[src/rtl/pulpito_uart_pkg.sv]
// Shared definitions for the pulpito UART receiver: oversampling constants
// and the receive FSM state encoding.
package pulpito_uart_pkg;

  localparam int unsigned OVERSAMPLE = 16;
  localparam int unsigned MID_SAMPLE = 8;

  // Tick-counter values at which the line is sampled.
  localparam logic [3:0] MID_LAST = 4'(MID_SAMPLE - 1);
  localparam logic [3:0] BIT_LAST = 4'(OVERSAMPLE - 1);

  typedef enum logic [2:0] {
    ST_IDLE      = 3'd0,
    ST_START     = 3'd1,
    ST_DATA      = 3'd2,
    ST_PARITY    = 3'd3,
    ST_STOP      = 3'd4,
    ST_WAIT_IDLE = 3'd5
  } uart_state_e;

endpackage

[src/rtl/pulpito_uart_rx_fifo.sv]
// Receive FIFO: FIFO_DEPTH x 8-bit, power-of-two depth, pointers wrap
// naturally at their width. A push while full is accepted only when a pop
// frees the head entry in the same cycle.
module pulpito_uart_rx_fifo #(
  parameter int unsigned FIFO_DEPTH = 8,
  localparam int unsigned AW = $clog2(FIFO_DEPTH),
  localparam int unsigned CW = AW + 1
) (
  input  logic          clk,
  input  logic          rst,
  input  logic          push_i,
  input  logic [7:0]    wdata_i,
  input  logic          pop_i,
  output logic [7:0]    rdata_o,
  output logic          full_o,
  output logic          empty_o,
  output logic [CW-1:0] count_o
);

  logic [7:0]    mem_q [FIFO_DEPTH];
  logic [AW-1:0] wptr_q, wptr_d;
  logic [AW-1:0] rptr_q, rptr_d;
  logic [CW-1:0] count_q, count_d;
  logic          wr_en, rd_en;

  assign full_o  = (count_q == CW'(FIFO_DEPTH));
  assign empty_o = (count_q == '0);
  assign count_o = count_q;
  assign wr_en   = push_i && (!full_o || pop_i);
  assign rd_en   = pop_i && !empty_o;
  // Head reads as zero when empty so the output is clean after reset.
  assign rdata_o = empty_o ? 8'h00 : mem_q[rptr_q];

  // Pointer and occupancy update.
  always_comb begin
    wptr_d  = wptr_q;
    rptr_d  = rptr_q;
    count_d = count_q;
    if (wr_en) wptr_d = wptr_q + AW'(1);
    if (rd_en) rptr_d = rptr_q + AW'(1);
    unique case ({wr_en, rd_en})
      2'b10:   count_d = count_q + CW'(1);
      2'b01:   count_d = count_q - CW'(1);
      default: count_d = count_q;
    endcase
  end

  // Control state with synchronous reset.
  always_ff @(posedge clk) begin
    if (rst) begin
      wptr_q  <= '0;
      rptr_q  <= '0;
      count_q <= '0;
    end else begin
      wptr_q  <= wptr_d;
      rptr_q  <= rptr_d;
      count_q <= count_d;
    end
  end

  // Storage array; contents need no reset since empty gates the output.
  always_ff @(posedge clk) begin
    if (wr_en) mem_q[wptr_q] <= wdata_i;
  end

endmodule

[src/rtl/pulpito_uart_rx.sv]
// UART receiver with 16x oversampling, 8N1 framing and a receive FIFO with
// RTS flow control. Define PULPITO_UART_PARITY_EN to add a parity bit
// (PARITY_ODD selects odd parity, default even) making an 11-bit frame.
module pulpito_uart_rx
  import pulpito_uart_pkg::*;
#(
  parameter int unsigned CLK_DIV    = 54,
  parameter int unsigned FIFO_DEPTH = 8
`ifdef PULPITO_UART_PARITY_EN
  ,
  parameter bit          PARITY_ODD = 1'b0
`endif
) (
  input  logic       clk,
  input  logic       rst,
  input  logic       uart_rx_i,
  output logic       uart_rts_n_o,
  output logic [7:0] rx_data_o,
  output logic       rx_valid_o,
  input  logic       rx_ready_i,
  output logic       frame_err_o,
  output logic       parity_err_o,
  output logic       overrun_o
);

  localparam int unsigned CW = $clog2(FIFO_DEPTH) + 1;

  logic [1:0]  sync_q, sync_d;
  logic        line_q, line_d;
  uart_state_e state_q, state_d;
  logic [15:0] div_cnt_q, div_cnt_d;
  logic [3:0]  tick_cnt_q, tick_cnt_d;
  logic [2:0]  bit_cnt_q, bit_cnt_d;
  logic [7:0]  shift_q, shift_d;
  logic        push_q, push_d;
  logic        frame_err_q, frame_err_d;
  logic        rts_q, rts_d;

  logic          rx_s, tick, start_edge, bit_tick, par_ok;
  logic          fifo_full, fifo_empty, pop;
  logic [CW-1:0] fifo_count;

  assign rx_s       = sync_q[1];
  assign tick       = (div_cnt_q == 16'(CLK_DIV - 1));
  assign start_edge = (state_q == ST_IDLE) && line_q && !rx_s;
  assign bit_tick   = tick && (tick_cnt_q == BIT_LAST);

  // Synchronizer, previous-level tracker and oversample divider; the
  // divider is realigned to the detected start edge.
  always_comb begin
    sync_d    = {sync_q[0], uart_rx_i};
    line_d    = rx_s;
    div_cnt_d = (start_edge || tick) ? 16'd0 : div_cnt_q + 16'd1;
  end

  // Frame FSM: start mid-bit check, data shift-in, stop-bit qualification.
  always_comb begin
    state_d     = state_q;
    tick_cnt_d  = tick ? tick_cnt_q + 4'd1 : tick_cnt_q;
    bit_cnt_d   = bit_cnt_q;
    shift_d     = shift_q;
    push_d      = 1'b0;
    frame_err_d = 1'b0;
    unique case (state_q)
      ST_IDLE: begin
        if (start_edge) begin
          state_d    = ST_START;
          tick_cnt_d = 4'd0;
          bit_cnt_d  = 3'd0;
        end
      end
      ST_START: begin
        if (tick && tick_cnt_q == MID_LAST) begin
          tick_cnt_d = 4'd0;
          state_d    = rx_s ? ST_IDLE : ST_DATA;
        end
      end
      ST_DATA: begin
        if (bit_tick) begin
          shift_d   = {rx_s, shift_q[7:1]};
          bit_cnt_d = bit_cnt_q + 3'd1;
          if (bit_cnt_q == 3'd7) begin
`ifdef PULPITO_UART_PARITY_EN
            state_d = ST_PARITY;
`else
            state_d = ST_STOP;
`endif
          end
        end
      end
`ifdef PULPITO_UART_PARITY_EN
      ST_PARITY: begin
        if (bit_tick) state_d = ST_STOP;
      end
`endif
      ST_STOP: begin
        if (bit_tick) begin
          push_d      = rx_s && par_ok;
          frame_err_d = !rx_s;
          state_d     = rx_s ? ST_IDLE : ST_WAIT_IDLE;
        end
      end
      ST_WAIT_IDLE: begin
        if (rx_s) state_d = ST_IDLE;
      end
      default: state_d = ST_IDLE;
    endcase
  end

  // RTS deasserts (goes high) once fewer than two entries are free.
  always_comb begin
    rts_d = (fifo_count >= CW'(FIFO_DEPTH - 1));
  end

  // Receiver state registers.
  always_ff @(posedge clk) begin
    if (rst) begin
      sync_q      <= 2'b11;
      line_q      <= 1'b1;
      state_q     <= ST_IDLE;
      div_cnt_q   <= '0;
      tick_cnt_q  <= '0;
      bit_cnt_q   <= '0;
      shift_q     <= '0;
      push_q      <= 1'b0;
      frame_err_q <= 1'b0;
      rts_q       <= 1'b1;
    end else begin
      sync_q      <= sync_d;
      line_q      <= line_d;
      state_q     <= state_d;
      div_cnt_q   <= div_cnt_d;
      tick_cnt_q  <= tick_cnt_d;
      bit_cnt_q   <= bit_cnt_d;
      shift_q     <= shift_d;
      push_q      <= push_d;
      frame_err_q <= frame_err_d;
      rts_q       <= rts_d;
    end
  end

`ifdef PULPITO_UART_PARITY_EN
  logic par_err_q, par_err_d;
  logic parity_err_q, parity_err_d;

  // Parity result is captured at the parity-bit midpoint, reported at stop.
  always_comb begin
    par_err_d    = par_err_q;
    parity_err_d = 1'b0;
    if (start_edge) par_err_d = 1'b0;
    if (state_q == ST_PARITY && bit_tick)
      par_err_d = ((^{shift_q, rx_s}) != PARITY_ODD);
    if (state_q == ST_STOP && bit_tick)
      parity_err_d = par_err_q;
  end

  // Parity status registers.
  always_ff @(posedge clk) begin
    if (rst) begin
      par_err_q    <= 1'b0;
      parity_err_q <= 1'b0;
    end else begin
      par_err_q    <= par_err_d;
      parity_err_q <= parity_err_d;
    end
  end

  assign par_ok       = !par_err_q;
  assign parity_err_o = parity_err_q;
`else
  assign par_ok       = 1'b1;
  assign parity_err_o = 1'b0;
`endif

  assign pop          = rx_valid_o && rx_ready_i;
  assign rx_valid_o   = !fifo_empty;
  assign overrun_o    = push_q && fifo_full && !pop;
  assign frame_err_o  = frame_err_q;
  assign uart_rts_n_o = rts_q;

  pulpito_uart_rx_fifo #(
    .FIFO_DEPTH(FIFO_DEPTH)
  ) u_fifo (
    .clk     (clk),
    .rst     (rst),
    .push_i  (push_q),
    .wdata_i (shift_q),
    .pop_i   (pop),
    .rdata_o (rx_data_o),
    .full_o  (fifo_full),
    .empty_o (fifo_empty),
    .count_o (fifo_count)
  );

endmodule

[config.mk]
export PLATFORM = asap7
export DESIGN_NAME = pulpito_uart_rx
export DESIGN_NICKNAME = d
export VERILOG_FILES = /design/src/rtl/pulpito_uart_pkg.sv /design/src/rtl/pulpito_uart_rx_fifo.sv /design/src/rtl/pulpito_uart_rx.sv
export SDC_FILE = /design/constraint.sdc
export NUM_CORES = 1
export LEC_CHECK = 0
export ABC_CLOCK_PERIOD_IN_PS = 265
export BUFFER_PORTS_ARGS = -buffer_cell BUFx2_ASAP7_75t_R
export CAP_MARGIN = 20
export CORE_AREA = 3 3 14.6 14.8
export CORNER = BC
export CTS_CLUSTER_DIAMETER = 25
export CTS_CLUSTER_SIZE = 30
export DETAILED_ROUTE_END_ITERATION = 8
export DIE_AREA = 0 0 17.6 17.8
export PLACE_DENSITY = 0.85
export SETUP_SLACK_MARGIN = 50.0
export SLEW_MARGIN = 15
export SYNTH_ARGS = -nofsm -noshare
export SYNTH_HDL_FRONTEND = slang
export SYNTH_SLANG_ARGS = --single-unit
[constraint.sdc]
# times in ps, capacitances in fF
create_clock -name clk -period 265 [get_ports clk]
set_clock_uncertainty 5 [all_clocks]
set_input_delay 26.5 -clock clk [delete_from_list [all_inputs] [get_ports clk]]
set_output_delay 26.5 -clock clk [all_outputs]
set_load 3 [all_outputs]
* Yosys cells after proc, flatten, opt, wreduce, memory -nomap -nowiden *
Memories as Yosys holds them, arrays and structs flattened. A register that Yosys moved wholly into a read port is not among the register bits.
Cells that the tools add are included.

word-level totals
  register bits = 50
  memory bits (writable) = 64
  bits of input ports = 4
  word-level logic and storage cells = 87
  memories = 1

operators by class
  add/subtract/negate cells = 7
  order comparisons = 1
  equal/unequal tests = 17
  multiplexer cells = 22
  bitwise gates (word level) = 2
  reductions and logical operators = 24

memories
  name          depth  width  read ports  clocked after Yosys merged registers in  write ports  line                        source
  u_fifo.mem_q  8      8      1           1                                        1            pulpito_uart_rx_fifo.sv:20  logic [7:0] mem_q [FIFO_DEPTH];

operators with widths
  operator                                                           number
  two-way mux 3 bit                                                  11
  adder 16 x 1 -> 16 bit, second input constant                      1
  equality test 16 x 6 -> 1 bit, second input constant               1
  one-hot mux 4 bit (2 select lines)                                 2
  one-hot mux 3 bit (5 select lines)                                 1
  two-way mux 4 bit                                                  3
  != test 2 bit, second input constant                               6
  adder 3 x 1 -> 3 bit, second input constant                        3
  equality test 3 bit, second input constant                         3
  logical AND 1 bit                                                  9
  adder 4 x 1 -> 4 bit, second input constant                        2
  equality test 4 bit, second input constant                         2
  two-way mux 8 bit                                                  1
  one-hot mux 3 bit (2 select lines)                                 1
  AND reduction 6 bit                                                1
  equality test 4 x 3 -> 1 bit, second input constant                1
  greater-or-equal comparator 4 x 3 -> 1 bit, second input constant  1
  zero test 1 bit                                                    4
  zero test 4 bit                                                    1
  nonzero test 2 bit                                                 2
  subtractor 4 x 1 -> 4 bit, second input constant                   1
  equality test 3 x 1 -> 1 bit, second input constant                1
  equality test 3 x 2 -> 1 bit, second input constant                1
  zero test 3 bit                                                    1
  other kinds (10)                                                   13

* Depth between registers and ports, before layout *
Gate-level depths: netlist of run 1.

  word-level depth = 7
  mapped depth = 8
  depth with buffers taken out = 6

* Cells and area by module *
Synthesis of run 1 repeated with hierarchy kept, for this count alone.

unflattened totals
  cells, all modules = 678
  area, all modules = 82.742 um^2

by module, submodules not included
  module                instances  cells each  area each (um^2)
  pulpito_uart_rx_fifo  1          454         54.996
  pulpito_uart_rx       1          224         27.746

* Least setup slack after synthesis of run 1 *
Ideal clock, no wire load.

  kind = reg2reg
  from = reg div_cnt_q[0]
  to = reg div_cnt_q[15]
  library setup time = 14.9 ps
  data arrival time = 220.4 ps
  data required time = 245.1 ps
  path slack = 24.6 ps
  cell stages (with the launch flop) = 7
  clock period less this slack = 240.4 ps
  cells stage by stage = DFFHQNx1 -> OR5x1 -> OR4x2 -> OR3x2 -> OR3x1 -> XOR2x2 -> AND2x4

between the ends
  cells in the longest elaborated chain, start to end = 3
  elaborated cells between the ends (all ways) = 4
  classes of those cells = 1 x add/sub; 1 x eq/ne; 2 x reduce/logical

RTL lines
  item                                                                            line                    source
  from (decl)                                                                     pulpito_uart_rx.sv:31   logic [15:0] div_cnt_q, div_cnt_d;
  from (signal assigned)                                                          pulpito_uart_rx.sv:132  div_cnt_q <= div_cnt_d;
  parallel branches: the longest is 3 deep, another holds adder 16 x 1 -> 16 bit  --

Several ways; the timed one is not identified.
A chain may end at the register's enable or synchronous reset.

==> results_tabular.tex, run 1 <==
\begin{tabular}{lr}
\hline
Metric & Value \\
\hline
\multicolumn{2}{l}{\textbf{Synth}} \\
\quad Synthesized instance count & 620 \\
\quad Area of the mapped netlist & 79.17 µm² \\
\quad Register bit count reported by yosys & 117 \\
\quad Cell types with the largest area share after synthesis & DFFHQNx1\_ASAP7\_75t\_R 43\%, NAND2x1\_ASAP7\_75t\_R 10\%, OA211x2\_ASAP7\_75t\_R 6.2\% \\
\quad Dominant cell by count in the synthesized netlist & DFFHQNx1\_ASAP7\_75t\_R \\
\quad Syn Nets & 624 \\
\quad Average footprint of a synthesized cell & 0.1277 µm² \\
\quad Sequential share of the synthesized area & 43.09\% \\
\quad Area share of the largest cell type after synthesis & 43.09\% \\
\quad Cell type with the highest aggregate area in the netlist & DFFHQNx1\_ASAP7\_75t\_R \\
\quad List of most frequent post-synthesis cells & 117 x DFFHQNx1\_ASAP7\_75t\_R, 92 x NAND2x1\_ASAP7\_75t\_R, 66 x INVx1\_ASAP7\_75t\_R \\
\quad Count of yosys warnings during synthesis & 1 \\
\quad Library cells used by synthesis & 31 \\
\quad Leading register cell type out of synthesis & DFFHQNx1\_ASAP7\_75t\_R \\
\quad Async SR Flop Fraction & 0\% \\
\multicolumn{2}{l}{\textbf{Final layout}} \\
\quad Syn-to-layout area delta & 15.86\% \\
\quad Ratio of cells with drive above 1 in the final layout & 36.98\% \\
\quad Number of antenna cells inserted & 0 \\
\quad Final non-filler cell area & 91.72 µm² \\
\quad Finished Layout Cells & 760 \\
\quad Number of nets in the finished design & 667 \\
\multicolumn{2}{l}{\textbf{Worst setup path}} \\
\quad WS Path Type & reg2out \\
\quad Startpoint type of the worst setup path & register \\
\quad Setup slack of the worst register-to-register path & 46 ps \\
\quad Critical register-to-register path startpoint & div\_cnt\_q[0] \\
\quad Worst endpoint data arrival time & 230 ps \\
\quad RR Endpoint & div\_cnt\_q[15] \\
\quad Largest driver fanout on the critical path & 8 \\
\quad Critical Path Sink Type & output pin \\
\quad Cell count of the worst reg-to-reg path & 6 \\
\quad Req. time, crit path & 234 ps \\
\multicolumn{2}{l}{\textbf{Power and ir drop}} \\
\quad Leakage power figure & 69.12 nW \\
\quad Power density normalized to cell area & 19760 nW/µm² \\
\quad Worst supply voltage drop on vdd & 6.620 mV \\
\multicolumn{2}{l}{\textbf{Placed design}} \\
\quad Worst Setup Slack post-DPL & 31.46 ps \\
\quad Number of port buffers & 15 \\
\quad Instance count after placement with tap cells included & 696 \\
\quad Placed Instance Area & 81.76 µm² \\
\quad DP Wirelength & 980.2 µm \\
\quad Routability Congestion & 0.5590 \\
\multicolumn{2}{l}{\textbf{Drt}} \\
\quad Remaining routing DRC violations & 0 \\
\quad Wire length after detailed routing & 1478 µm \\
\quad Number of violations reported at the end of detailed-routing iteration 0 & 144 \\
\quad Vias after detailed routing & 5441 \\
\quad Routed length per placed instance & 1.945 µm \\
\quad Length of the first detailed-routing pass in iterations & 4 \\
\quad Routed Antenna Nets & 0 \\
\quad Vias/cell & 7.159 \\
\multicolumn{2}{l}{\textbf{GRT}} \\
\quad Aggregate global-route resource usage & 5.777\% \\
\quad Number of global-route vias before repair & 5052 \\
\quad Global-route wire length before repair & 2392 µm \\
\quad Largest net degree at the start of global routing & 25 \\
\quad Sum of overflow across all layers after global routing & 0 \\
\multicolumn{2}{l}{\textbf{STA}} \\
\quad Final setup violation count & 0 \\
\quad Hold Vio Cnt, Final & 0 \\
\quad Time the worst path needs with I/O delays and setup & 261.1 ps \\
\quad Final worst-path setup slack & 3.890 ps \\
\quad Hold slack & 9.256 ps \\
\quad Final total negative setup slack & 0 ps \\
\quad Max-slew violation count & 0 \\
\quad RSZ-0062 raised after global routing & yes \\
\quad Maximum frequency from static timing analysis & 3830 MHz \\
\quad Max\_slew headroom & 74.90\% \\
\quad Final worst path period share & 98.53\% \\
\quad Tightest Pin Transition & 80.32 ps \\
\multicolumn{2}{l}{\textbf{Worst hold path}} \\
\quad Endpoint of the worst hold path & push\_q \\
\quad Hold crit path type & in2reg \\
\quad Startpoint of the most critical hold path & rst \\
\quad Cell depth of the worst min-delay path & 5 \\
\multicolumn{2}{l}{\textbf{Clocking}} \\
\quad Worst-skew pair later-pin latency & 62 ps \\
\quad Clock transition at path regs & 11 ps \\
\quad CTS sink cnt & 117 \\
\quad CTS tree & done \\
\quad Maximum buffer depth of the clock tree & 2 \\
\quad Total clock buffers created by CTS & 17 \\
\quad Cell at the root of the clock tree & BUFx4\_ASAP7\_75t\_R \\
\quad Maximum level of the CTS H-tree & 4 \\
\multicolumn{2}{l}{\textbf{Floorplanning}} \\
\quad Effective utilization at floorplan & 60.41\% \\
\quad I/O pin cnt & 17 \\
\quad Die footprint & 313.3 µm² \\
\quad Die Y & 17.80 µm \\
\quad Die width & 17.60 µm \\
\quad Std-Cell Rows & 42 \\
\quad Area of the placeable core & 131.0 µm² \\
\multicolumn{2}{l}{\textbf{Outcome}} \\
\quad Status & completed \\
\multicolumn{2}{l}{\textbf{Job}} \\
\quad Maximum capacitance violations & 0 \\
\hline
\end{tabular}
## sequential cells by signal, indices dropped and copies added (netlist names), 2 cells and up, named ones only
signal,flops
bit_cnt_q,3
div_cnt_q,16
u_fifo.rptr_q,3
tick_cnt_q,4
u_fifo.wptr_q,3
u_fifo.mem_q,64
state_q,3
u_fifo.count_o,4
shift_q,8
sync_q,2
## kinds of logic (layout without fill, tap and decap cells)
| kind of cell | count (synthesis) | in the layout | share of synthesized area, % |
|---|---|---|---|
| and+or+nand+nor | 264 | 265 | 30.04 |
| AOI/OAI and AO/OA | 128 | 128 | 18.01 |
| DFF | 117 | 117 | 43.09 |
| buffers and inverters | 101 | 156 | 6.980 |
| xor gates and xnor gates | 9 | 9 | 1.823 |
| other | 1 | 1 | 0.05525 |
## final cells by class
type	instances	area [µm²]
multi-input cells	402	40.53
fillers	620	39.32
flip-flops and latches	117	34.22
clock buffers	29	5.745
repair buffers	58	5.599
inverters	66	2.916
well taps	84	2.449
clock inverters	3	0.2187
tie cells	1	0.04374
## timing repair
action | in CTS | in global routing
gates cloned | 6 | 0
setup buffers | 17 | 3
gates resized for setup | 35 | 8
hold buffers | 6 | 0
endpoints found under the setup margin | 81 | 75
pin swaps | 31 | 20
endpoints found under the hold margin | 9 | 0
## metal layers
| metal | track usage [%] | up-vias | wire length (µm) |
|---|---|---|---|
| M7 | 0 | - | 0 |
| M2 | 12.97 | 2943 | 556 |
| M3 | 11.74 | 304 | 749 |
| M4 | 1.829 | 26 | 150 |
| M6 | 0 | 0 | 0 |
| M5 | 1.365 | 0 | 21 |
| M1 | - | 2168 | - |
## how the worst max path moves through the flow
stage	startpoint	endpoint	slack [ps]
final	register	rx_data_o[0]	4
after global routing	register	rx_data_o[0]	-3
after global placement	div_cnt_q[0]	div_cnt_q[15]	34
after detailed placement	div_cnt_q[5]	shift_q[0]	31
after floorplan	div_cnt_q[0]	div_cnt_q[15]	27
after CTS	register	rx_data_o[4]	5
## through the flow
step,power [mW],util (%)
floorplan,0.8710,-
global placement,0.9027,62.39
detailed placement,0.9053,62.39
CTS,1.816,69.64
global route,1.848,69.99
finish,1.813,69.99
## where the power goes
group / internal, mW / leakage (nW) / switching (mW)
clock network: 0.604 / 5.57 / 0.281
registers: 0.684 / 17.8 / 0.0107
logic: 0.119 / 45.7 / 0.115
## cell usage in the layout (no fill, tap or decap), types with 2 or more instances in the layout
cell type | Yosys | layout
AOI21x1_ASAP7_75t_R | 32 | 32
NOR2x2_ASAP7_75t_R | 0 | 5
BUFx3_ASAP7_75t_R | 6 | 35
OR5x1_ASAP7_75t_R | 3 | 3
OR4x2_ASAP7_75t_R | 1 | 2
BUFx6f_ASAP7_75t_R | 0 | 6
DFFHQNx2_ASAP7_75t_R | 0 | 7
BUFx10_ASAP7_75t_R | 0 | 16
BUFx24_ASAP7_75t_R | 0 | 2
OR2x4_ASAP7_75t_R | 3 | 2
NOR2x1_ASAP7_75t_R | 11 | 7
AND3x1_ASAP7_75t_R | 53 | 50
OR3x2_ASAP7_75t_R | 1 | 4
BUFx2_ASAP7_75t_R | 29 | 17
INVx1_ASAP7_75t_R | 66 | 64
AND2x2_ASAP7_75t_R | 29 | 29
BUFx12_ASAP7_75t_R | 0 | 4
BUFx4f_ASAP7_75t_R | 0 | 4
XOR2x2_ASAP7_75t_R | 7 | 7
OR4x1_ASAP7_75t_R | 7 | 6
NAND2x2_ASAP7_75t_R | 0 | 3
AND3x4_ASAP7_75t_R | 0 | 2
DFFHQNx1_ASAP7_75t_R | 117 | 110
AO21x1_ASAP7_75t_R | 11 | 11
XNOR2x2_ASAP7_75t_R | 2 | 2
AND4x1_ASAP7_75t_R | 6 | 6
OR3x1_ASAP7_75t_R | 45 | 42
NAND2x1_ASAP7_75t_R | 92 | 89
OR2x2_ASAP7_75t_R | 8 | 8
OA211x2_ASAP7_75t_R | 42 | 42
OAI21x1_ASAP7_75t_R | 3 | 3
BUFx12f_ASAP7_75t_R | 0 | 2
INVx2_ASAP7_75t_R | 0 | 2
INVx3_ASAP7_75t_R | 0 | 3
OA21x2_ASAP7_75t_R | 38 | 38
## worst max-delay path: stages (launching register included)
cell,delay [ps]
DFFHQNx2_ASAP7_75t_R,44
BUFx6f_ASAP7_75t_R,18
BUFx12f_ASAP7_75t_R,16
NAND2x1_ASAP7_75t_R,6
OA211x2_ASAP7_75t_R,26
OR3x1_ASAP7_75t_R,23
AND3x1_ASAP7_75t_R,13
BUFx3_ASAP7_75t_R,15
Note: power is estimated with default switching activity, not from simulation.
==> run 2, diff against run 1 <==
--- a/config.mk
+++ b/config.mk
@@ -15,6 +15,7 @@
 export DETAILED_ROUTE_END_ITERATION = 8
 export DIE_AREA = 0 0 17.6 17.8
 export PLACE_DENSITY = 0.85
+export REMOVE_ABC_BUFFERS = 1
 export SETUP_SLACK_MARGIN = 50.0
 export SLEW_MARGIN = 15
 export SYNTH_ARGS = -nofsm -noshare
==> results_tabular.tex, run 2 (same netlist as run 1, synthesis figures left out) <==
\begin{tabular}{lr}
\hline
Metric & Value \\
\hline
\multicolumn{2}{l}{\textbf{Final layout}} \\
\quad Registers with the most flip-flops & u\_fifo.mem\_q x64, div\_cnt\_q x16, shift\_q x8 (unchanged) \\
\quad Largest reg by FF count & u\_fifo.mem\_q (unchanged) \\
\quad Number of fillers in the final layout & 590 (was 620) \\
\quad Syn-to-layout area delta & 16.96\% (was 15.86\%) \\
\quad Final non-filler cell area & 92.60 µm² (was 91.72 µm²) \\
\quad Highest-count cells in the layout ignoring fill and taps & 111 x DFFHQNx1\_ASAP7\_75t\_R, 86 x NAND2x1\_ASAP7\_75t\_R, 62 x INVx1\_ASAP7\_75t\_R (was 110 x DFFHQNx1\_ASAP7\_75t\_R, 89 x NAND2x1\_ASAP7\_75t\_R, 64 x INVx1\_ASAP7\_75t\_R) \\
\quad Number of antenna cells inserted & 0 (unchanged) \\
\quad Ratio of cells with drive above 1 in the final layout & 38.34\% (was 36.98\%) \\
\quad Most common library cell in the layout ignoring fill and taps & DFFHQNx1\_ASAP7\_75t\_R (unchanged) \\
\quad Number of flip-flops under the largest register name & 64 (unchanged) \\
\quad Number of nets in the finished design & 677 (was 667) \\
\multicolumn{2}{l}{\textbf{Worst hold path}} \\
\quad Cell depth of the worst min-delay path & 5 (unchanged) \\
\quad Endpoint of the worst hold path & u\_fifo.count\_o[3] (was push\_q) \\
\quad Hold crit path type & in2reg (unchanged) \\
\quad Startpoint of the most critical hold path & rst (unchanged) \\
\multicolumn{2}{l}{\textbf{GRT}} \\
\quad Sum of overflow across all layers after global routing & 0 (unchanged) \\
\quad Global-route wire length before repair & 2429 µm (was 2392 µm) \\
\quad Largest net degree at the start of global routing & 25 (unchanged) \\
\quad Aggregate global-route resource usage & 5.885\% (was 5.777\%) \\
\quad Number of global-route vias before repair & 5201 (was 5052) \\
\multicolumn{2}{l}{\textbf{Floorplanning}} \\
\quad Die Y & 17.80 µm (unchanged) \\
\quad Die footprint & 313.3 µm² (unchanged) \\
\quad Area of the placeable core & 131.0 µm² (unchanged) \\
\quad Effective utilization at floorplan & 60.41\% (unchanged) \\
\quad Std-Cell Rows & 42 (unchanged) \\
\quad Die width & 17.60 µm (unchanged) \\
\quad I/O pin cnt & 17 (unchanged) \\
\multicolumn{2}{l}{\textbf{Clocking}} \\
\quad Maximum level of the CTS H-tree & 4 (unchanged) \\
\quad Worst-skew pair later-pin latency & 61 ps (was 62 ps) \\
\quad Clock transition at path regs & 10 ps (was 11 ps) \\
\quad Total clock buffers created by CTS & 17 (unchanged) \\
\quad CTS sink cnt & 117 (unchanged) \\
\quad Maximum buffer depth of the clock tree & 2 (unchanged) \\
\quad CTS tree & done (unchanged) \\
\quad Cell at the root of the clock tree & BUFx4\_ASAP7\_75t\_R (unchanged) \\
\multicolumn{2}{l}{\textbf{STA}} \\
\quad RSZ-0062 raised after global routing & yes (unchanged) \\
\quad Final setup violation count & 0 (unchanged) \\
\quad Hold Vio Cnt, Final & 0 (unchanged) \\
\quad Time the worst path needs with I/O delays and setup & 260.9 ps (was 261.1 ps) \\
\quad Max-slew violation count & 0 (unchanged) \\
\quad Maximum frequency from static timing analysis & 3833 MHz (was 3830 MHz) \\
\quad Tightest Pin Transition & 80.90 ps (was 80.32 ps) \\
\quad Final worst path period share & 98.45\% (was 98.53\%) \\
\quad Max\_slew headroom & 74.72\% (was 74.90\%) \\
\quad Final total negative setup slack & 0 ps (unchanged) \\
\multicolumn{2}{l}{\textbf{Placed design}} \\
\quad Routability Congestion & 0.5425 (was 0.5590) \\
\quad Number of port buffers & 15 (unchanged) \\
\quad DP Wirelength & 966 µm (was 980.2 µm) \\
\quad Placed Instance Area & 81.23 µm² (was 81.76 µm²) \\
\multicolumn{2}{l}{\textbf{Worst setup path}} \\
\quad Worst endpoint data arrival time & 229 ps (was 230 ps) \\
\quad Largest driver fanout on the critical path & 9 (was 8) \\
\quad Critical Path Sink Type & output pin (unchanged) \\
\quad Critical-path top delay cell & DFFHQNx2\_ASAP7\_75t\_R (unchanged) \\
\quad Startpoint type of the worst setup path & register (unchanged) \\
\quad Req. time, crit path & 234 ps (about the same) \\
\quad Cell count of the worst reg-to-reg path & 6 (unchanged) \\
\quad Critical register-to-register path startpoint & div\_cnt\_q[3] (was div\_cnt\_q[0]) \\
\quad WS Path Type & reg2out (unchanged) \\
\quad Critical path, cell by cell & BUFx6f > BUFx3 > OA211x2 > OR3x1 > AND3x1 > BUFx3 (was BUFx6f > BUFx12f > NAND2x1 > OA211x2 > OR3x1 > AND3x1 > BUFx3) \\
\quad Setup slack of the worst register-to-register path & 48 ps (was 46 ps) \\
\quad RR Endpoint & div\_cnt\_q[15] (unchanged) \\
\quad Maximum single-stage delay on the critical path & 44 ps (about the same) \\
\quad CP dominant cell by count & BUFx3\_ASAP7\_75t\_R \\
\multicolumn{2}{l}{\textbf{Drt}} \\
\quad Routed length per placed instance & 2.022 µm (was 1.945 µm) \\
\quad Routed Antenna Nets & 0 (unchanged) \\
\quad Wire length on M2 & 575 µm (was 556 µm) \\
\quad Length of the first detailed-routing pass in iterations & 3 (was 4) \\
\quad Number of violations reported at the end of detailed-routing iteration 0 & 99 (was 144) \\
\quad Remaining routing DRC violations & 0 (unchanged) \\
\quad Vias/cell & 7.206 (was 7.159) \\
\quad Wire length after detailed routing & 1557 µm (was 1478 µm) \\
\quad M4 routed WL & 144 µm (was 150 µm) \\
\quad Routed M3 length & 811 µm (was 749 µm) \\
\quad Top routing layer used & M5 (unchanged) \\
\quad Vias after detailed routing & 5549 (was 5441) \\
\multicolumn{2}{l}{\textbf{Job}} \\
\quad Maximum capacitance violations & 0 (unchanged) \\
\multicolumn{2}{l}{\textbf{Power and ir drop}} \\
\quad Leakage power figure & 70.70 nW (was 69.12 nW) \\
\quad Power density normalized to cell area & 19350 nW/µm² (was 19760 nW/µm²) \\
\quad Worst supply voltage drop on vdd & 6.127 mV (was 6.620 mV) \\
\multicolumn{2}{l}{\textbf{Outcome}} \\
\quad Status & completed (unchanged) \\
\hline
\end{tabular}
==> run 2: cell count changes in the layout (fill, tap and decap cells not counted), sizes merged <==
cell   delta
INV       +1
NOR2      +1
NAND2     +1
BUF       +7
==> run 2: worst max path at each step <==
stage | end | from | slack, ps | cells past startpoint
3_5_place_dp | u_fifo.mem_q[7][4] | u_fifo.count_o[2] | 18 | 6
5_1_grt | rx_data_o[6] | register | -2 | 7
2_1_floorplan | rx_data_o[0] | register | -29 | 3
4_1_cts | rx_data_o[2] | register | 6 | 7
3_3_place_gp | u_fifo.mem_q[7][3] | u_fifo.count_o[2] | 23 | 6
6_report | rx_data_o[6] | register | 4 | 6
==> run 2: layer usage <==
metal | vias to the layer above | GRT usage (%)
M6 | 0 | 0
M3 | 318 | 12.43
M7 | - | 0
M2 | 3011 | 12.66
M5 | 0 | 1.453
M1 | 2191 | -
M4 | 29 | 1.804
==> run 2: critical path, delay by kind of cell (launching register included) <==
kind | cells | cell delay, ps
buffers and inverters | 3 | 58
AO/OA/AOI/OAI | 1 | 24
AND/OR/NAND/NOR | 2 | 37
flip-flops | 1 | 44
==> run 2: repair_timing <==
item                                   4_1_cts  5_1_grt
setup buffers                               15       12
endpoints found under the hold margin        9        0
pin swaps                                   31       25
setup endpoints to repair                   68       67
hold buffers                                 6        0
gates cloned                                 7        1
resized for setup                           45       13
==> run 2: layout make-up <==
cell class | instances | area (µm²) | share of cell area [%]
multi-input cells | 404 | 40.74 | 43.99
flip-flops and latches | 117 | 34.20 | 36.94
repair buffers | 66 | 6.503 | 7.023
clock buffers | 28 | 5.424 | 5.857
inverters | 66 | 2.945 | 3.181
well taps | 84 | 2.449 | 2.645
clock inverters | 4 | 0.2916 | 0.3149
tie cells | 1 | 0.04374 | 0.04724
==> run 2: through the flow <==
step / power, mW / util [%] / setup slack, ps / cells / hold WS, ps
global route: 1.828 / 70.66 / -2.250 / 770 / 6.797
floorplan: 0.8654 / - / -28.55 / 585 / 16.23
CTS: 1.785 / 69.37 / 6.091 / 757 / 6.823
global placement: 0.8965 / 61.98 / 22.61 / 697 / 26.34
detailed placement: 0.8985 / 61.98 / 17.79 / 697 / 27.30
finish: 1.792 / 70.66 / 4.120 / 770 / 7.849
==> run 2: power by group <==
| group | leakage (nW) | internal (mW) | switching (mW) |
|---|---|---|---|
| combinational | 47.6 | 0.126 | 0.122 |
| sequential | 17.8 | 0.684 | 0.0108 |
| clock | 5.31 | 0.571 | 0.278 |
==> run 3, diff against run 2 <==
--- a/config.mk
+++ b/config.mk
@@ -8,16 +8,18 @@
 export ABC_CLOCK_PERIOD_IN_PS = 265
 export BUFFER_PORTS_ARGS = -buffer_cell BUFx2_ASAP7_75t_R
 export CAP_MARGIN = 20
-export CORE_AREA = 3 3 14.6 14.8
+export CORE_AREA = 3 3 14.9 15.1
 export CORNER = BC
 export CTS_CLUSTER_DIAMETER = 25
 export CTS_CLUSTER_SIZE = 30
 export DETAILED_ROUTE_END_ITERATION = 8
-export DIE_AREA = 0 0 17.6 17.8
-export PLACE_DENSITY = 0.85
+export DIE_AREA = 0 0 17.9 18.1
+export PLACE_DENSITY = 0.84
 export REMOVE_ABC_BUFFERS = 1
 export SETUP_SLACK_MARGIN = 50.0
 export SLEW_MARGIN = 15
 export SYNTH_ARGS = -nofsm -noshare
 export SYNTH_HDL_FRONTEND = slang
+export SYNTH_HIERARCHICAL = 1
+export SYNTH_MINIMUM_KEEP_SIZE = 0
 export SYNTH_SLANG_ARGS = --single-unit
==> results_tabular.tex, run 3 <==
\begin{tabular}{lr}
\hline
Metric & Value \\
\hline
\multicolumn{2}{l}{\textbf{Final layout}} \\
\quad Ratio of cells with drive above 1 in the final layout & 32.46\% (was 38.34\%) \\
\quad Registers with the most flip-flops & u\_fifo/mem\_q x64, div\_cnt\_q x16, shift\_q x8 (was u\_fifo.mem\_q x64, div\_cnt\_q x16, shift\_q x8) \\
\quad Largest reg by FF count & u\_fifo/mem\_q (was u\_fifo.mem\_q) \\
\quad Number of flip-flops under the largest register name & 64 (unchanged) \\
\quad Highest-count cells in the layout ignoring fill and taps & 116 x DFFHQNx1\_ASAP7\_75t\_R, 99 x INVx1\_ASAP7\_75t\_R, 76 x AND3x1\_ASAP7\_75t\_R (was 111 x DFFHQNx1\_ASAP7\_75t\_R, 86 x NAND2x1\_ASAP7\_75t\_R, 62 x INVx1\_ASAP7\_75t\_R) \\
\quad Number of antenna cells inserted & 0 (unchanged) \\
\quad Number of fillers in the final layout & 567 (was 590) \\
\quad Syn-to-layout area delta & 21.16\% (was 16.96\%) \\
\quad Number of nets in the finished design & 759 (was 677) \\
\quad Finished Layout Cells & 853 (was 770) \\
\quad Final core occ & 73.02\% (was 70.66\%) \\
\quad Most common library cell in the layout ignoring fill and taps & DFFHQNx1\_ASAP7\_75t\_R (unchanged) \\
\multicolumn{2}{l}{\textbf{Clocking}} \\
\quad Total clock buffers created by CTS & 17 (unchanged) \\
\quad CTS tree & done (unchanged) \\
\quad Clock transition at path regs & 10 ps (about the same) \\
\quad Maximum level of the CTS H-tree & 4 (unchanged) \\
\quad Worst-skew pair later-pin latency & 61 ps (about the same) \\
\quad Maximum buffer depth of the clock tree & 2 (unchanged) \\
\quad CTS sink cnt & 117 (unchanged) \\
\quad Cell at the root of the clock tree & BUFx4\_ASAP7\_75t\_R (unchanged) \\
\multicolumn{2}{l}{\textbf{GRT}} \\
\quad Largest net degree at the start of global routing & 28 (was 25) \\
\quad Global-route wire length before repair & 2764 µm (was 2429 µm) \\
\quad Aggregate global-route resource usage & 6.442\% (was 5.885\%) \\
\quad Number of global-route vias before repair & 5743 (was 5201) \\
\quad Sum of overflow across all layers after global routing & 0 (unchanged) \\
\multicolumn{2}{l}{\textbf{Floorplanning}} \\
\quad Die footprint & 324.0 µm² (was 313.3 µm²) \\
\quad I/O pin cnt & 17 (unchanged) \\
\quad Effective utilization at floorplan & 60.26\% (was 60.41\%) \\
\quad Die Y & 18.10 µm (was 17.80 µm) \\
\quad Std-Cell Rows & 43 (was 42) \\
\quad Area of the placeable core & 137.3 µm² (was 131.0 µm²) \\
\quad Die width & 17.90 µm (was 17.60 µm) \\
\multicolumn{2}{l}{\textbf{Worst setup path}} \\
\quad Largest driver fanout on the critical path & 8 (was 9) \\
\quad Maximum single-stage delay on the critical path & 45 ps (was 44 ps) \\
\quad Critical path's top delay family & buffers and inverters (unchanged) \\
\quad Buffers and inverters on the worst path & 3 (unchanged) \\
\quad Critical-path top delay cell & DFFHQNx2\_ASAP7\_75t\_R (unchanged) \\
\quad WS Path Type & reg2out (unchanged) \\
\quad Req. time, crit path & 234 ps (about the same) \\
\quad Worst endpoint data arrival time & 231 ps (was 229 ps) \\
\quad Critical register-to-register path startpoint & u\_fifo/count\_o[0] (was div\_cnt\_q[3]) \\
\quad Startpoint type of the worst setup path & register (unchanged) \\
\quad Critical path, cell by cell & BUFx6f > BUFx12f > NAND2x1 > OA211x2 > OR3x1 > AND3x1 > BUFx3 (was BUFx6f > BUFx3 > OA211x2 > OR3x1 > AND3x1 > BUFx3) \\
\quad Cell count of the worst reg-to-reg path & 13 (was 6) \\
\quad RR Endpoint & u\_fifo/count\_o[2] (was div\_cnt\_q[15]) \\
\quad Setup slack of the worst register-to-register path & 4 ps (was 48 ps) \\
\quad Critical Path Sink Type & output pin (unchanged) \\
\multicolumn{2}{l}{\textbf{Power and ir drop}} \\
\quad Overall Power & 1.608 mW (was 1.792 mW) \\
\quad Worst supply voltage drop on vdd & 6.516 mV (was 6.127 mV) \\
\quad Leakage power figure & 78.93 nW (was 70.70 nW) \\
\quad Power density normalized to cell area & 16040 nW/µm² (was 19350 nW/µm²) \\
\quad Relative contribution of sequential cells to total power & 42.7\% (was 38.8\%) \\
\quad Power spent charging and discharging nets & 335.1 µW (was 410.9 µW) \\
\quad Switching Fraction & 20.84\% (was 22.93\%) \\
\quad Clk network pwr share & 52.4\% (was 47.4\%) \\
\quad Part of the total power dissipated in combinational logic & 5.0\% (was 13.9\%) \\
\quad Internal Power & 1.273 mW (was 1.381 mW) \\
\multicolumn{2}{l}{\textbf{Worst hold path}} \\
\quad Endpoint of the worst hold path & tick\_cnt\_q[3] (was u\_fifo.count\_o[3]) \\
\quad Startpoint of the most critical hold path & rst (unchanged) \\
\quad Cell depth of the worst min-delay path & 4 (was 5) \\
\quad Hold crit path type & in2reg (unchanged) \\
\multicolumn{2}{l}{\textbf{Drt}} \\
\quad Wire length on M2 & 660 µm (was 575 µm) \\
\quad M4 routed WL & 206 µm (was 144 µm) \\
\quad Length of the first detailed-routing pass in iterations & 4 (was 3) \\
\quad Remaining routing DRC violations & 0 (unchanged) \\
\quad Vias/cell & 7.521 (was 7.206) \\
\quad Vias after detailed routing & 6415 (was 5549) \\
\quad Routed M3 length & 898 µm (was 811 µm) \\
\quad Routed Antenna Nets & 0 (unchanged) \\
\quad Number of violations reported at the end of detailed-routing iteration 0 & 203 (was 99) \\
\quad Wire length after detailed routing & 1795 µm (was 1557 µm) \\
\quad Routed length per placed instance & 2.104 µm (was 2.022 µm) \\
\multicolumn{2}{l}{\textbf{STA}} \\
\quad Time the worst path needs with I/O delays and setup & 262.9 ps (was 260.9 ps) \\
\quad Max\_slew headroom & 73.27\% (was 74.72\%) \\
\quad Final setup violation count & 0 (unchanged) \\
\quad Tightest Pin Transition & 85.55 ps (was 80.90 ps) \\
\quad RSZ-0062 raised after global routing & yes (unchanged) \\
\quad Max-slew violation count & 0 (unchanged) \\
\quad Final total negative setup slack & 0 ps (unchanged) \\
\quad Hold Vio Cnt, Final & 0 (unchanged) \\
\quad Maximum frequency from static timing analysis & 3804 MHz (was 3833 MHz) \\
\quad Final worst-path setup slack & 2.142 ps (was 4.120 ps) \\
\quad Final worst path period share & 99.19\% (was 98.45\%) \\
\multicolumn{2}{l}{\textbf{Outcome}} \\
\quad Status & completed (unchanged) \\
\multicolumn{2}{l}{\textbf{Placed design}} \\
\quad Instance count after placement with tap cells included & 770 (was 697) \\
\quad DP Wirelength & 1081 µm (was 966 µm) \\
\quad Number of port buffers & 15 (unchanged) \\
\quad Worst Setup Slack post-DPL & -2.683 ps (was 17.79 ps) \\
\quad Routability Congestion & 0.5528 (was 0.5425) \\
\multicolumn{2}{l}{\textbf{Synth}} \\
\quad Leading register cell type out of synthesis & DFFHQNx1\_ASAP7\_75t\_R (unchanged) \\
\quad List of most frequent post-synthesis cells & 117 x DFFHQNx1\_ASAP7\_75t\_R, 103 x INVx1\_ASAP7\_75t\_R, 77 x AND3x1\_ASAP7\_75t\_R (was 117 x DFFHQNx1\_ASAP7\_75t\_R, 92 x NAND2x1\_ASAP7\_75t\_R, 66 x INVx1\_ASAP7\_75t\_R) \\
\quad Dominant cell by count in the synthesized netlist & DFFHQNx1\_ASAP7\_75t\_R (unchanged) \\
\quad Library cells used by synthesis & 36 (was 31) \\
\quad Register bit count reported by yosys & 117 (unchanged) \\
\quad Cell types with the largest area share after synthesis & DFFHQNx1\_ASAP7\_75t\_R 41\%, AND3x1\_ASAP7\_75t\_R 8.1\%, AO21x1\_ASAP7\_75t\_R 6.9\% (was DFFHQNx1\_ASAP7\_75t\_R 43\%, NAND2x1\_ASAP7\_75t\_R 10\%, OA211x2\_ASAP7\_75t\_R 6.2\%) \\
\quad Cell type with the highest aggregate area in the netlist & DFFHQNx1\_ASAP7\_75t\_R (unchanged) \\
\quad Area share of the largest cell type after synthesis & 41.23\% (was 43.09\%) \\
\quad Count of yosys warnings during synthesis & 33 (was 1) \\
\quad Sequential share of the synthesized area & 41.23\% (was 43.09\%) \\
\quad Average footprint of a synthesized cell & 0.1220 µm² (was 0.1277 µm²) \\
\quad Synthesized instance count & 678 (was 620) \\
\quad Area of the mapped netlist & 82.74 µm² (was 79.17 µm²) \\
\quad Async SR Flop Fraction & 0\% (unchanged) \\
\multicolumn{2}{l}{\textbf{Job}} \\
\quad Maximum capacitance violations & 0 (unchanged) \\
\hline
\end{tabular}
-- run 3: cell count changes after synthesis, sizes merged, moves of 25 or more --
cell / delta
AO21: +54
NAND2: -27
OA21: -25
AND3: +25
AOI21: -26
INV: +38
-- run 3: cells by family after synthesis --
| group | share of synthesized area, % |
|---|---|
| AND/OR/NAND/NOR | 30.34 |
| buffers and inverters | 9.181 |
| AO/OA/AOI/OAI | 17.59 |
| flip-flops | 41.23 |
| XOR/XNOR | 1.357 |
| adder cells (fa/ha/maj) | 0.2467 |
| other | 0.05286 |
-- run 3: cell type report --
cell class / instances / area, µm² / area share (%)
Tie cell: 1 / 0.04374 / 0.04363
Sequential cell: 117 / 34.13 / 34.05
Tap cell: 86 / 2.508 / 2.501
Multi-Input combinational cell: 420 / 42.81 / 42.70
Timing Repair Buffer: 93 / 10.41 / 10.38
Clock buffer: 28 / 5.351 / 5.337
Inverter: 104 / 4.709 / 4.698
Clock inverter: 4 / 0.2916 / 0.2909
-- run 3: how the worst max path moves through the flow --
stage	to	cells after the start
3_5_place_dp	u_fifo/count_o[2]	13
4_1_cts	rx_data_o[1]	7
6_report	rx_data_o[7]	7
3_3_place_gp	u_fifo/count_o[2]	13
5_1_grt	rx_data_o[1]	7
2_1_floorplan	u_fifo/count_o[2]	13
-- run 3: power groups by stage --
stage	Sequential, mW	Clock (mW)	Combinational, mW
after global routing	0.686	0.868	0.0824
final	0.686	0.842	0.0799
after global placement	0.706	0	0.0677
after floorplan	0.706	0	0.0566
after CTS	0.686	0.843	0.0751
after detailed placement	0.706	0	0.0693
-- run 3: worst min-delay path: stages --
cell and delay, ps:
BUFx2_ASAP7_75t_R 10, BUFx2_ASAP7_75t_R 13, BUFx3_ASAP7_75t_R 22, AOI21x1_ASAP7_75t_R 9
-- run 3: per-stage QoR --
stage          hold slack [ps]  area [µm²]
3_5_place_dp             26.05       86.18
2_1_floorplan            16.23       79.77
4_1_cts                  1.198       96.56
6_report                 3.834       100.3
5_1_grt                  2.069       100.3
3_3_place_gp             25.89       86.18
-- run 3: layer usage --
metal | vias up | share of wire (%) | track usage (%)
M3 | 489 | 50 | 12.92
M2 | 3436 | 37 | 14.56
M4 | 29 | 11 | 2.007
M6 | 0 | 0 | 0
M5 | 0 | 1.7 | 1.683
M1 | 2461 | - | -
M7 | - | 0 | 0
-- run 3: repair_timing --
item | CTS | global route
endpoints found under the hold margin | 8 | 0
gates cloned | 11 | 2
resized for setup | 43 | 45
setup buffers | 21 | 13
endpoints found under the setup margin | 91 | 98
pin swaps | 45 | 62
hold buffers | 4 | 0
